Note: the PDK is modified. The flow below ran on ASAP7 with modified .lib files, in which the cells' delays, pin capacitances and power were randomly rescaled. The results are therefore not those of the original ASAP7. The other PDK files (.lef, .gds, wire RC) are unchanged.

## config.mk

```make
export PLATFORM = asap7
export DESIGN_NAME = product_bcd_converter
export DESIGN_NICKNAME = d
export VERILOG_FILES = /design/src/rtl/product_bcd_converter.sv
export SDC_FILE = /design/constraint.sdc
export NUM_CORES = 1
export LEC_CHECK = 0
export BUFFER_PORTS_ARGS = -buffer_cell BUFx2_ASAP7_75t_R
export CAP_MARGIN = 20
export CORE_UTILIZATION = 53
export CORNER = TC
export CTS_CLUSTER_SIZE = 24
export DETAILED_ROUTE_END_ITERATION = 8
export PLACE_DENSITY = 0.82
export SETUP_SLACK_MARGIN = 5.0
export SLEW_MARGIN = 25
export SYNTH_ARGS = -nofsm -noshare
export SYNTH_HDL_FRONTEND = slang
export SYNTH_SLANG_ARGS = --single-unit
export TC_NLDM_LIB_FILES = /design/modified/asap7sc7p5t_AO_RVT_TT_nldm_211120.lib /design/modified/asap7sc7p5t_INVBUF_RVT_TT_nldm_220122.lib /design/modified/asap7sc7p5t_OA_RVT_TT_nldm_211120.lib /design/modified/asap7sc7p5t_SIMPLE_RVT_TT_nldm_211120.lib /design/modified/asap7sc7p5t_SEQ_RVT_TT_nldm_220123.lib
```

## constraint.sdc

```tcl
# times in ps, capacitances in fF
create_clock -name i_clk -period 310 [get_ports i_clk]
set_input_delay 15.5 -clock i_clk [delete_from_list [all_inputs] [get_ports i_clk]]
set_output_delay 15.5 -clock i_clk [all_outputs]
set_load 10 [all_outputs]
```

## src/rtl/product_bcd_converter.sv

```systemverilog
// product_bcd_converter: serial double-dabble conversion of a signed product to sign + BCD magnitude.
module product_bcd_converter #(
  parameter int W_IN     = 9,
  parameter int N_DIGITS = 3
) (
  input  logic                  i_clk,
  input  logic                  i_rst_n,
  input  logic                  i_start,
  input  logic [W_IN-1:0]       i_fu,
  output logic                  o_busy,
  output logic                  o_done,
  output logic                  o_neg,
  output logic [4*N_DIGITS-1:0] o_bcd
);
  localparam int BW = 4 * N_DIGITS;
  localparam int CW = $clog2(W_IN + 1);
  typedef enum logic [1:0] {IDLE, SHIFT, DONE} state_t;
  state_t          state;
  logic [BW-1:0]   bcd_w;
  logic [BW-1:0]   bcd_adj;
  logic [W_IN-1:0] mag;
  logic            neg;
  logic [CW-1:0]   cnt;
  always_comb begin
    bcd_adj = bcd_w;
    for (int d = 0; d < N_DIGITS; d++)
      bcd_adj[4*d +: 4] = (bcd_w[4*d +: 4] >= 4'd5) ? bcd_w[4*d +: 4] + 4'd3 : bcd_w[4*d +: 4];
  end
  always_ff @(posedge i_clk or negedge i_rst_n) begin
    if (!i_rst_n) begin
      state  <= IDLE;
      bcd_w  <= '0;
      mag    <= '0;
      neg    <= 1'b0;
      cnt    <= '0;
      o_busy <= 1'b0;
      o_done <= 1'b0;
      o_neg  <= 1'b0;
      o_bcd  <= '0;
    end else begin
      case (state)
        IDLE: begin
          o_done <= 1'b0;
          if (i_start) begin
            neg    <= i_fu[W_IN-1];
            mag    <= i_fu[W_IN-1] ? -i_fu : i_fu;
            bcd_w  <= '0;
            cnt    <= CW'(W_IN);
            o_busy <= 1'b1;
            state  <= SHIFT;
          end
        end
        SHIFT: begin
          {bcd_w, mag} <= {bcd_adj, mag} << 1;
          cnt          <= cnt - CW'(1);
          if (cnt == CW'(1)) state <= DONE;
        end
        DONE: begin
          o_bcd  <= bcd_w;
          o_neg  <= neg;
          o_done <= 1'b1;
          o_busy <= 1'b0;
          state  <= IDLE;
        end
        default: state <= IDLE;
      endcase
    end
  end
endmodule

```

## asap7_excerpts/config.mk

```make
# Excerpt of asap7/config.mk
# The design's config.mk overrides what is set with ?=.
export DONT_USE_CELLS          = *x1p*_ASAP7* *xp*_ASAP7*
export DONT_USE_CELLS          += SDF* ICG*
export MIN_ROUTING_LAYER       ?= M2
export MIN_CLK_ROUTING_LAYER   ?= M4
export MAX_ROUTING_LAYER       ?= M7
```

## asap7_excerpts/tech.lef

```lef
# Excerpt of asap7/lef/asap7_tech_1x_201209.lef
LAYER M2
  TYPE ROUTING ;
  DIRECTION HORIZONTAL ;
  WIDTH 0.018 ;
  PITCH 0.045 0.036 ;
END M2
LAYER M3
  TYPE ROUTING ;
  DIRECTION VERTICAL ;
  PITCH 0.036 ;
  WIDTH 0.018 ;
END M3
LAYER M4
  TYPE ROUTING ;
  DIRECTION HORIZONTAL ;
  PITCH 0.048 ;
  WIDTH 0.024 ;
END M4
LAYER M5
  TYPE ROUTING ;
  DIRECTION VERTICAL ;
  PITCH 0.048 ;
  WIDTH 0.024 ;
END M5
LAYER M6
  TYPE ROUTING ;
  DIRECTION HORIZONTAL ;
  PITCH 0.064 ;
  WIDTH 0.032 ;
END M6
LAYER M7
  TYPE ROUTING ;
  DIRECTION VERTICAL ;
  PITCH 0.064 ;
  WIDTH 0.032 ;
  TYPE ROUTING ;
  DIRECTION VERTICAL ;
END M7
# Excerpt of asap7/lef/asap7sc7p5t_28_R_1x_220121a.lef
SITE asap7sc7p5t
  CLASS CORE ;
  SIZE 0.054 BY 0.270 ;
END asap7sc7p5t
```

## asap7_excerpts/setRC.tcl

```tcl
# Excerpt of asap7/setRC.tcl
# Resistance in kohm and capacitance in fF, per um of wire. Final timing uses extracted values instead.
set_layer_rc -layer M2 -resistance 4.62311E-02 -capacitance 1.84542E-01
set_layer_rc -layer M3 -resistance 3.63251E-02 -capacitance 1.53955E-01
set_layer_rc -layer M4 -resistance 2.03083E-02 -capacitance 1.89434E-01
set_layer_rc -layer M5 -resistance 1.93005E-02 -capacitance 1.71593E-01
set_layer_rc -layer M6 -resistance 1.18619E-02 -capacitance 1.76146E-01
set_layer_rc -layer M7 -resistance 1.25311E-02 -capacitance 1.47030E-01
set_wire_rc -signal -resistance 3.23151E-02 -capacitance 1.73323E-01
set_wire_rc -clock -resistance 5.13971E-02 -capacitance 1.44549E-01
```

## asap7_excerpts/modified/cells.lib

```liberty
/* Modified .lib (not the original ASAP7 values) */
/* An excerpt, not the whole library; the values are the modified ones that the flow read. Cells:
   for some kinds of gate, the type with the most total area after synthesis. Some cells of the
   worst setup path after layout are included. Delay tables are given for some arcs of that path,
   cut to the rows and columns near its slews and loads. Of an arc's conditions, only those that set
   its delay on the path are kept. The other tables are samples, cut to their first index points.
   Units and nominal conditions, the same in each file, are given once. Other cells, attributes and
   tables are omitted. */
/* /design/modified/asap7sc7p5t_AO_RVT_TT_nldm_211120.lib (modified) */
library (asap7sc7p5t_AO_RVT_TT_nldm_211120) {
  delay_model : table_lookup;
  capacitive_load_unit (1,ff);
  leakage_power_unit : "1pW";
  time_unit : "1ps";
  voltage_unit : "1V";
  nom_voltage : 0.7;
  lu_table_template (delay_template_7x7_x1) {
    variable_1 : input_net_transition;
    variable_2 : total_output_net_capacitance;
  }
  cell (AO21x1_ASAP7_75t_R) {
    area : 0.08748;
    leakage_power () {
      value : 69.1598;
    }
    pin (Y) {
      direction : output;
      function : "(A1 * A2) + (B)";
    }
    pin (A1) {
      direction : input;
      capacitance : 0.43926;
    }
    pin (A2) {
      direction : input;
      capacitance : 0.450316;
    }
    pin (B) {
      direction : input;
      capacitance : 0.450882;
    }
  }
  cell (AO221x1_ASAP7_75t_R) {
    area : 0.1458;
    pin (Y) {
      direction : output;
      function : "(A1 * A2) + (B1 * B2) + (C)";
      timing () {
        related_pin : "C";
        timing_sense : positive_unate;
        timing_type : combinational;
        when : "(A1 * !A2 * B1 * !B2)";
        cell_fall (delay_template_7x7_x1) {
          index_1 ("10, 20");
          index_2 ("0.72, 1.44");
          values ( \
            "56.5626, 63.2204", \
            "61.1085, 67.7968" \
          );
        }
      }
    }
    pin (A1) {
      direction : input;
      capacitance : 0.372809;
    }
    pin (A2) {
      direction : input;
      capacitance : 0.345709;
    }
    pin (B1) {
      direction : input;
      capacitance : 0.40909;
    }
    pin (B2) {
      direction : input;
      capacitance : 0.383114;
    }
    pin (C) {
      direction : input;
      capacitance : 0.38051;
    }
  }
  cell (AOI21x1_ASAP7_75t_R) {
    area : 0.11664;
    pin (Y) {
      direction : output;
      function : "(!A1 * !B) + (!A2 * !B)";
      timing () {
        related_pin : "B";
        timing_sense : negative_unate;
        timing_type : combinational;
        when : "(A1 * !A2)";
        cell_rise (delay_template_7x7_x1) {
          index_1 ("10, 20, 40, 80");
          index_2 ("0.36, 0.72");
          values ( \
            "19.0637, 21.7451", \
            "24.1926, 27.5291", \
            "31.1496, 35.4645", \
            "40.1544, 46.0628" \
          );
        }
      }
    }
    pin (A1) {
      direction : input;
      capacitance : 0.878891;
    }
    pin (A2) {
      direction : input;
      capacitance : 0.760998;
    }
    pin (B) {
      direction : input;
      capacitance : 0.896152;
    }
  }
}
/* /design/modified/asap7sc7p5t_INVBUF_RVT_TT_nldm_220122.lib (modified) */
library (asap7sc7p5t_INVBUF_RVT_TT_nldm_211120) {
  lu_table_template (delay_template_7x7_x1) {
    variable_1 : input_net_transition;
    variable_2 : total_output_net_capacitance;
  }
  cell (BUFx2_ASAP7_75t_R) {
    area : 0.0729;
    leakage_power () {
      value : 77.7628;
    }
    pin (Y) {
      direction : output;
      function : "A";
    }
    pin (A) {
      direction : input;
      capacitance : 0.443452;
    }
  }
  cell (BUFx3_ASAP7_75t_R) {
    area : 0.08748;
    pin (Y) {
      direction : output;
      function : "A";
      timing () {
        related_pin : "A";
        timing_sense : positive_unate;
        timing_type : combinational;
        cell_fall (delay_template_7x7_x1) {
          index_1 ("20, 40, 80");
          index_2 ("2.88, 5.76, 11.52");
          values ( \
            "39.263, 45.3159, 55.8513", \
            "49.5033, 55.757, 66.6068", \
            "63.6783, 70.2968, 81.5178" \
          );
        }
      }
    }
    pin (A) {
      direction : input;
      capacitance : 0.52256;
    }
  }
  cell (INVx1_ASAP7_75t_R) {
    area : 0.04374;
    leakage_power () {
      value : 35.2996;
    }
    pin (Y) {
      direction : output;
      function : "!A";
      timing () {
        related_pin : "A";
        timing_sense : negative_unate;
        timing_type : combinational;
        cell_rise (delay_template_7x7_x1) {
          index_1 ("5, 10, 20");
          index_2 ("0.72, 1.44");
          values ( \
            "8.21951, 11.7111", \
            "10.3522, 13.8229", \
            "13.7959, 18.1696" \
          );
        }
      }
    }
    pin (A) {
      direction : input;
      capacitance : 0.495942;
    }
  }
}
/* /design/modified/asap7sc7p5t_OA_RVT_TT_nldm_211120.lib (modified) */
library (asap7sc7p5t_OA_RVT_TT_nldm_211120) {
  lu_table_template (delay_template_7x7_x1) {
    variable_1 : input_net_transition;
    variable_2 : total_output_net_capacitance;
  }
  power_lut_template (power_template_7x7_x1) {
    variable_1 : input_transition_time;
    variable_2 : total_output_net_capacitance;
  }
  cell (OA21x2_ASAP7_75t_R) {
    area : 0.10206;
    leakage_power () {
      value : 184.935;
    }
    pin (Y) {
      direction : output;
      function : "(A1 * B) + (A2 * B)";
      timing () {
        related_pin : "A1";
        timing_sense : positive_unate;
        timing_type : combinational;
        cell_rise (delay_template_7x7_x1) {
          index_1 ("5, 10");
          index_2 ("1.44, 2.88");
          values ( \
            "26.7143, 31.3851", \
            "28.6405, 33.3082" \
          );
        }
      }
      internal_power () {
        related_pin : "B";
        when : "(!A1 * A2)";
        rise_power (power_template_7x7_x1) {
          index_1 ("5, 10, 20");
          index_2 ("1.44, 2.88, 5.76");
          values ( \
            "0.173348, 0.181725, 0.190224", \
            "0.169653, 0.177777, 0.186493", \
            "0.165476, 0.169238, 0.178704" \
          );
        }
      }
    }
    pin (A1) {
      direction : input;
      capacitance : 0.388279;
    }
    pin (A2) {
      direction : input;
      capacitance : 0.409424;
    }
    pin (B) {
      direction : input;
      capacitance : 0.400858;
    }
  }
}
/* /design/modified/asap7sc7p5t_SIMPLE_RVT_TT_nldm_211120.lib (modified) */
library (asap7sc7p5t_SIMPLE_RVT_TT_nldm_211120) {
  lu_table_template (delay_template_7x7_x1) {
    variable_1 : input_net_transition;
    variable_2 : total_output_net_capacitance;
  }
  power_lut_template (power_template_7x7_x1) {
    variable_1 : input_transition_time;
    variable_2 : total_output_net_capacitance;
  }
  cell (AND2x2_ASAP7_75t_R) {
    area : 0.08748;
    leakage_power () {
      value : 104.85;
    }
    pin (Y) {
      direction : output;
      function : "(A * B)";
    }
    pin (A) {
      direction : input;
      capacitance : 0.43016;
    }
    pin (B) {
      direction : input;
      capacitance : 0.468427;
    }
  }
  cell (AND3x1_ASAP7_75t_R) {
    area : 0.08748;
    pin (Y) {
      direction : output;
      function : "(A * B * C)";
      timing () {
        related_pin : "B";
        timing_sense : positive_unate;
        timing_type : combinational;
        cell_fall (delay_template_7x7_x1) {
          index_1 ("20, 40");
          index_2 ("0.72, 1.44");
          values ( \
            "27.6616, 31.4139", \
            "34.8134, 38.7036" \
          );
        }
      }
    }
    pin (A) {
      direction : input;
      capacitance : 0.524882;
    }
    pin (B) {
      direction : input;
      capacitance : 0.492183;
    }
    pin (C) {
      direction : input;
      capacitance : 0.491538;
    }
  }
  cell (NAND2x1_ASAP7_75t_R) {
    area : 0.08748;
    leakage_power () {
      value : 61.1278;
    }
    pin (Y) {
      direction : output;
      function : "(!A) + (!B)";
      timing () {
        related_pin : "A";
        timing_sense : negative_unate;
        timing_type : combinational;
        cell_rise (delay_template_7x7_x1) {
          index_1 ("5, 10, 20");
          index_2 ("0.72, 1.44, 2.88");
          values ( \
            "11.7261, 15.0757, 21.6088", \
            "13.6645, 17.124, 23.6353", \
            "17.7983, 21.1926, 27.7846" \
          );
        }
      }
      internal_power () {
        related_pin : "B";
        rise_power (power_template_7x7_x1) {
          index_1 ("5, 10");
          index_2 ("0.72, 1.44, 2.88");
          values ( \
            "0.22104, 0.229833, 0.236955", \
            "0.212344, 0.219233, 0.227202" \
          );
        }
      }
    }
    pin (A) {
      direction : input;
      capacitance : 0.792146;
    }
    pin (B) {
      direction : input;
      capacitance : 0.792265;
    }
  }
  cell (NOR2x1_ASAP7_75t_R) {
    area : 0.08748;
    leakage_power () {
      value : 99.296;
    }
    pin (Y) {
      direction : output;
      function : "(!A * !B)";
      timing () {
        related_pin : "A";
        timing_sense : negative_unate;
        timing_type : combinational;
        cell_rise (delay_template_7x7_x1) {
          index_1 ("5, 10, 20");
          index_2 ("0.72, 1.44, 2.88");
          values ( \
            "17.1879, 22.3837, 32.6196", \
            "19.9724, 25.2093, 35.4984", \
            "24.3936, 30.2208, 40.5652" \
          );
        }
      }
    }
    pin (A) {
      direction : input;
      capacitance : 0.670911;
    }
    pin (B) {
      direction : input;
      capacitance : 0.681511;
    }
  }
  cell (OR3x1_ASAP7_75t_R) {
    area : 0.08748;
    leakage_power () {
      value : 111.629;
    }
    pin (Y) {
      direction : output;
      function : "(A) + (B) + (C)";
      timing () {
        related_pin : "A";
        timing_sense : positive_unate;
        timing_type : combinational;
        cell_rise (delay_template_7x7_x1) {
          index_1 ("5, 10");
          index_2 ("0.72, 1.44");
          values ( \
            "14.9013, 18.3288", \
            "16.778, 20.1991" \
          );
        }
      }
    }
    pin (A) {
      direction : input;
      capacitance : 0.455462;
    }
    pin (B) {
      direction : input;
      capacitance : 0.425858;
    }
    pin (C) {
      direction : input;
      capacitance : 0.426078;
    }
  }
  cell (TIEHIx1_ASAP7_75t_R) {
    area : 0.04374;
    leakage_power () {
      value : 0.68393;
    }
    pin (H) {
      direction : output;
      function : "1";
    }
  }
  cell (XNOR2x2_ASAP7_75t_R) {
    area : 0.16038;
    leakage_power () {
      value : 165.576;
    }
    pin (Y) {
      direction : output;
      function : "(A * B) + (!A * !B)";
      timing () {
        related_pin : "A";
        timing_sense : positive_unate;
        timing_type : combinational;
        when : "B";
        cell_rise (delay_template_7x7_x1) {
          index_1 ("5, 10");
          index_2 ("1.44, 2.88");
          values ( \
            "25.0254, 29.2488", \
            "26.3449, 30.5677" \
          );
        }
      }
    }
    pin (A) {
      direction : input;
      capacitance : 0.992108;
    }
    pin (B) {
      direction : input;
      capacitance : 0.959155;
    }
  }
}
/* /design/modified/asap7sc7p5t_SEQ_RVT_TT_nldm_220123.lib (modified) */
library (asap7sc7p5t_SEQ_RVT_TT_nldm_220123) {
  lu_table_template (delay_template_7x7) {
    variable_1 : input_net_transition;
    variable_2 : total_output_net_capacitance;
  }
  power_lut_template (passive_power_template_7x1) {
    variable_1 : input_transition_time;
  }
  cell (DFFASRHQNx1_ASAP7_75t_R) {
    area : 0.37908;
    leakage_power () {
      value : 314.525;
    }
    pin (QN) {
      direction : output;
      function : "IQN";
      timing () {
        related_pin : "CLK";
        timing_sense : non_unate;
        timing_type : rising_edge;
        cell_fall (delay_template_7x7) {
          index_1 ("40, 80");
          index_2 ("2.88, 5.76");
          values ( \
            "111.503, 130.715", \
            "123.258, 142.476" \
          );
        }
      }
    }
    pin (CLK) {
      direction : input;
      capacitance : 0.3194;
      internal_power () {
        when : "(!D * !RESETN * !SETN * !QN)";
        rise_power (passive_power_template_7x1) {
          index_1 ("5, 10");
          values ( \
            "0.38717, 0.382957" \
          );
        }
      }
    }
    pin (D) {
      direction : input;
      capacitance : 0.387559;
    }
    pin (RESETN) {
      direction : input;
      capacitance : 0.510455;
    }
    pin (SETN) {
      direction : input;
      capacitance : 0.74482;
    }
    ff (IQN,IQNN) {
      clear : "!SETN";
      clocked_on : "CLK";
      next_state : "!D";
      preset : "!RESETN";
    }
  }
}
```

# results with the modified .lib
Use of the excerpt's cells after synthesis
{"cell_type": "DFFASRHQNx1", "count": 43, "total_area_um2": 16.300}
{"cell_type": "OA21x2", "count": 27, "total_area_um2": 2.756}
{"cell_type": "NAND2x1", "count": 20, "total_area_um2": 1.750}
{"cell_type": "BUFx2", "count": 21, "total_area_um2": 1.531}
{"cell_type": "XNOR2x2", "count": 8, "total_area_um2": 1.283}
{"cell_type": "INVx1", "count": 27, "total_area_um2": 1.181}
{"cell_type": "AO21x1", "count": 12, "total_area_um2": 1.050}
{"cell_type": "BUFx3", "count": 9, "total_area_um2": 0.787}
{"cell_type": "AND2x2", "count": 7, "total_area_um2": 0.612}
{"cell_type": "NOR2x1", "count": 7, "total_area_um2": 0.612}
{"cell_type": "AO221x1", "count": 4, "total_area_um2": 0.583}
{"cell_type": "OR3x1", "count": 6, "total_area_um2": 0.525}
{"cell_type": "AND3x1", "count": 4, "total_area_um2": 0.350}
{"cell_type": "AOI21x1", "count": 2, "total_area_um2": 0.233}
{"cell_type": "TIEHIx1", "count": 1, "total_area_um2": 0.044}
{"cell_type": "types not in the excerpt (19)", "count": 48, "total_area_um2": 6.094}
{"cell_type": "total", "count": 246, "total_area_um2": 35.692}

Worst setup path after layout, arc by arc
Extracted parasitics: loads include the wires, and delays are computed at the effective capacitance, not at the whole load.
{"block": "layout_launch", "kind": "register to register", "launch_clk_at_ps": 85.8}
{"cell_type": "DFFASRHQNx1", "arc": "CLK -> QN", "edges": "rise -> fall", "wire_delay_in_ps": 0.0, "input_slew_ps": 50.6, "load_cap_fF": 4.38, "arc_delay_ps": 124.4, "t_out_ps": 210.2}
{"cell_type": "BUFx3", "arc": "A -> Y", "edges": "fall -> fall", "wire_delay_in_ps": 0.4, "input_slew_ps": 71.5, "load_cap_fF": 3.63, "arc_delay_ps": 62.3, "t_out_ps": 272.8}
{"cell_type": "AND3x1", "arc": "B -> Y", "edges": "fall -> fall", "wire_delay_in_ps": 0.2, "input_slew_ps": 24.8, "load_cap_fF": 0.52, "arc_delay_ps": 28.3, "t_out_ps": 301.3}
{"cell_type": "AO221x1", "arc": "C -> Y", "edges": "fall -> fall", "wire_delay_in_ps": 0.0, "input_slew_ps": 11.4, "load_cap_fF": 1.07, "arc_delay_ps": 60.5, "t_out_ps": 361.8}
{"cell_type": "AOI21x1", "arc": "B -> Y", "edges": "fall -> rise", "wire_delay_in_ps": 0.1, "input_slew_ps": 27.6, "load_cap_fF": 0.43, "arc_delay_ps": 27.6, "t_out_ps": 389.5}
{"block": "layout_path_end", "arrival_ps": 389.5, "t_required_ps": 369.7, "slack_ps": -19.8}

# results with the modified .lib
==> summary.txt <==
Outcome -> complete, but fails checks
Failing checks -> negative setup slack
Synthesized instance count -> 246
I/O Buffers -> 26
Final Hold Viols -> 0
Complex-gate fraction of the synthesized area -> 0.229
Critical-path cell list -> BUFx3, AND3x1, AO221x1, AOI21x1
DRT iter0 DRCs -> 57
Worst-margin pin slew -> 100 ps
Final estimated routing congestion in global placement -> 0.565
First-pass GRT wire length -> 1.02 mm
TritonRoute pass-1 iters -> 4
Chip height -> 10.2 um
Clk slew on worst S/H paths -> 53 ps
Post-DP HPWL -> 438 um
Maximum level of the CTS H-tree -> 2
PwrDens -> 25,600 mW/mm^2
Initial Util -> 0.540
Vias -> 2,457
Max Cap Viol -> 0
Pre-CTS setup slack -> -11.2 ps
Critical path class -> reg -> reg
Non-Filler Instances -> 388
Largest net degree at the start of global routing -> 44
CTS buffer count -> 5
Max Freq -> 3030 MHz
Slew headroom -> 0.688
All-Layer GR Usage -> 0.0767
Most used DFF post-synth -> DFFASRHQNx1
Clock latency on the worst-skew pair -> 86 ps
Placed cells -> 356
DR vias/cell -> 6.33
CP Data Arrival Time -> 389 ps
Power Total -> 1120 uW
HP Class -> in -> reg
Wl on M2 -> 222 um
Pint -> 760 uW
N_diodes -> 0
Worst endpoint required time -> 370 ps
Clk sinks -> 43
Post-synthesis xor/xnor area fraction -> 0.0449
Avg Cell Area, Syn -> 0.145 um^2
Vias in the first global route -> 2,235
Switching share of total power -> 0.324
Slowest CP cell -> DFFASRHQNx1
Clock power frac -> 0.076
Final antenna-violating net count -> 0
Final worst slack -> -19.8 ps
CTS tree -> built
DRC -> 0
Post-synthesis simple-gate area fraction -> 0.141
Detailed Route WL -> 642 um
Critical path launch point type -> flop
Seq/Total Area, Yosys -> 0.457
Hold WS -> 3.79 ps
CP Buf/Inv Count -> 1
Die X -> 10.2 um
WL M4 -> 56 um
Synth Cell Area -> 35.7 um^2
CTS max path bufs -> 2
Grt ovf -> 0
Die Footprint -> 104 um^2
Final setup vio count -> 12
P_sw -> 364 uW
Core Area -> 66.0 um^2
Peak VDD IR -> 5.37 mV
Static Leak -> 0.0259 uW
Root buf cell -> BUFx2
Slowest stage delay, CP -> 124 ps
Layout Skew -> 7.86 ps
Post-layout min period -> 330 ps
Pins Over Slew Limit -> 0
Area share of fa/ha/maj cells after synthesis -> 0
Crit share post-route -> 1.06
I/O pin count -> 27
Std-Cell Rows -> 30
Routed wire per std cell -> 1.65 um
Largest family of logic cells by synthesized area -> compound AO/OA/AOI/OAI gates
Commonest non-fill, non-tap cell in the layout -> BUFx2
Logic pwr share -> 0.525
YS warnings -> 1
Ys async rst share -> 1.00
RSZ-0062 raised after global routing -> yes
Crit end category -> flop
M3 WL -> 353 um
NumNets Final -> 339
Yosys reg bits -> 43
Area Growth Syn to Fin -> 23.0%
Delay-heaviest family, CP -> flip-flops
Fin util -> 0.665
Share of cells above drive strength 1 -> 0.424
CP Max Fanout -> 5
Sequential power share -> 0.399
Netlist cell types -> 34
Most frequent cells in the layout -> 45 x BUFx2, 43 x DFFASRHQNx1, 43 x TIEHIx1
final timing paths:
kind / slack (ps) / cells past startpoint / end / startpoint
min in group asynchronous: 15 / 5 / o_bcd[8]$_DFFE_PN0P_ / i_rst_n
max reg2reg: -20 / 4 / mag[5]$_DFFE_PN0P_ / state[0]$_DFFE_PN0P_
min reg2reg: 74 / 1 / bcd_w[0]$_DFFE_PN0P_ / mag[8]$_DFFE_PN0P_
min: 4 / 4 / mag[3]$_DFFE_PN0P_ / i_fu[3]
max: -20 / 4 / mag[5]$_DFFE_PN0P_ / state[0]$_DFFE_PN0P_
max in group asynchronous: 143 / 7 / o_bcd[0]$_DFFE_PN0P_ / i_rst_n
through the flow:
| step | area, um^2 | setup TNS [ps] |
|---|---|---|
| 2_1_floorplan | 37.6 | -21.5 |
| 3_3_place_gp | 39.8 | -26.8 |
| 3_5_place_dp | 39.8 | -121 |
| 4_1_cts | 42.2 | -72.8 |
| 5_1_grt | 43.9 | -216 |
| 6_report | 43.9 | -99.3 |
power groups by stage:
stage	logic (uW)	clock network (uW)	registers (uW)
final	590	85.9	449
after global placement	525	0	453
after floorplan	526	0	435
after detailed placement	530	0	455
after CTS	567	86.6	446
after global routing	611	91.7	454
worst register-to-register path, stage by stage (launching register included):
cell	delay [ps]
DFFASRHQNx1	124
BUFx3	63
AND3x1	28
AO221x1	60
AOI21x1	28
state kept, by name, summed over array words and instances (netlist names):
name and count:
o_neg 1, o_bcd 12, cnt 4, o_done 1, o_busy 1, mag 9, neg 1, state 2
bcd_w 12
layer usage:
layer | up-vias | share of wire | track usage
M1 | 926 | - | -
M2 | 1381 | 0.35 | 0.164
M3 | 135 | 0.55 | 0.166
M4 | 15 | 0.087 | 0.0252
M5 | 0 | 0.016 | 0.0167
M6 | 0 | 0 | 0
M7 | - | 0 | 0
cell families (layout without fill, tap and decap cells):
logic type,after synthesis,count (layout)
buf+inv,65,102
compound gates,72,72
flops,43,43
xor+xnor,10,10
simple gates,55,58
other cells,1,43
Yosys cell counts, types with 2 or more instances:
| library cell | count | area (um^2) |
|---|---|---|
| DFFASRHQNx1 | 43 | 16.3 |
| INVx1 | 27 | 1.18 |
| OA21x2 | 27 | 2.76 |
| BUFx2 | 21 | 1.53 |
| NAND2x1 | 20 | 1.75 |
| AO21x1 | 12 | 1.05 |
| BUFx3 | 9 | 0.787 |
| OAI22x1 | 8 | 1.17 |
| XNOR2x2 | 8 | 1.28 |
| AND2x2 | 7 | 0.612 |
| NOR2x1 | 7 | 0.612 |
| BUFx6f | 6 | 0.875 |
| OR3x1 | 6 | 0.525 |
| OAI21x1 | 5 | 0.583 |
| AND3x1 | 4 | 0.350 |
| AO221x1 | 4 | 0.583 |
| AO32x1 | 4 | 0.467 |
| OA211x2 | 4 | 0.467 |
| AND4x1 | 3 | 0.306 |
| AO21x2 | 3 | 0.306 |
| AOI21x1 | 2 | 0.233 |
| OR2x2 | 2 | 0.175 |
| OR4x1 | 2 | 0.204 |
| XOR2x2 | 2 | 0.321 |
area by class of cell:
class / count / area, um^2
tap: 60 / 1.75
timing repair buffer: 65 / 6.15
sequential: 43 / 16.3
clock buffer: 6 / 0.539
fill: 336 / 22.1
multi-input combinational: 140 / 15.8
clock inverter: 2 / 0.131
tie: 43 / 1.88
inverter: 29 / 1.33
repair_timing:
action | in CTS | in global routing
hold buffers | 12 | 2
hold endpoints to repair | 52 | 6
setup endpoints to repair | 29 | 35
gates resized for setup | 12 | 10
setup buffers | 3 | 2
gates cloned | 0 | 3
pin swaps | 7 | 6
No activity file was read; power rests on OpenSTA's default activity.
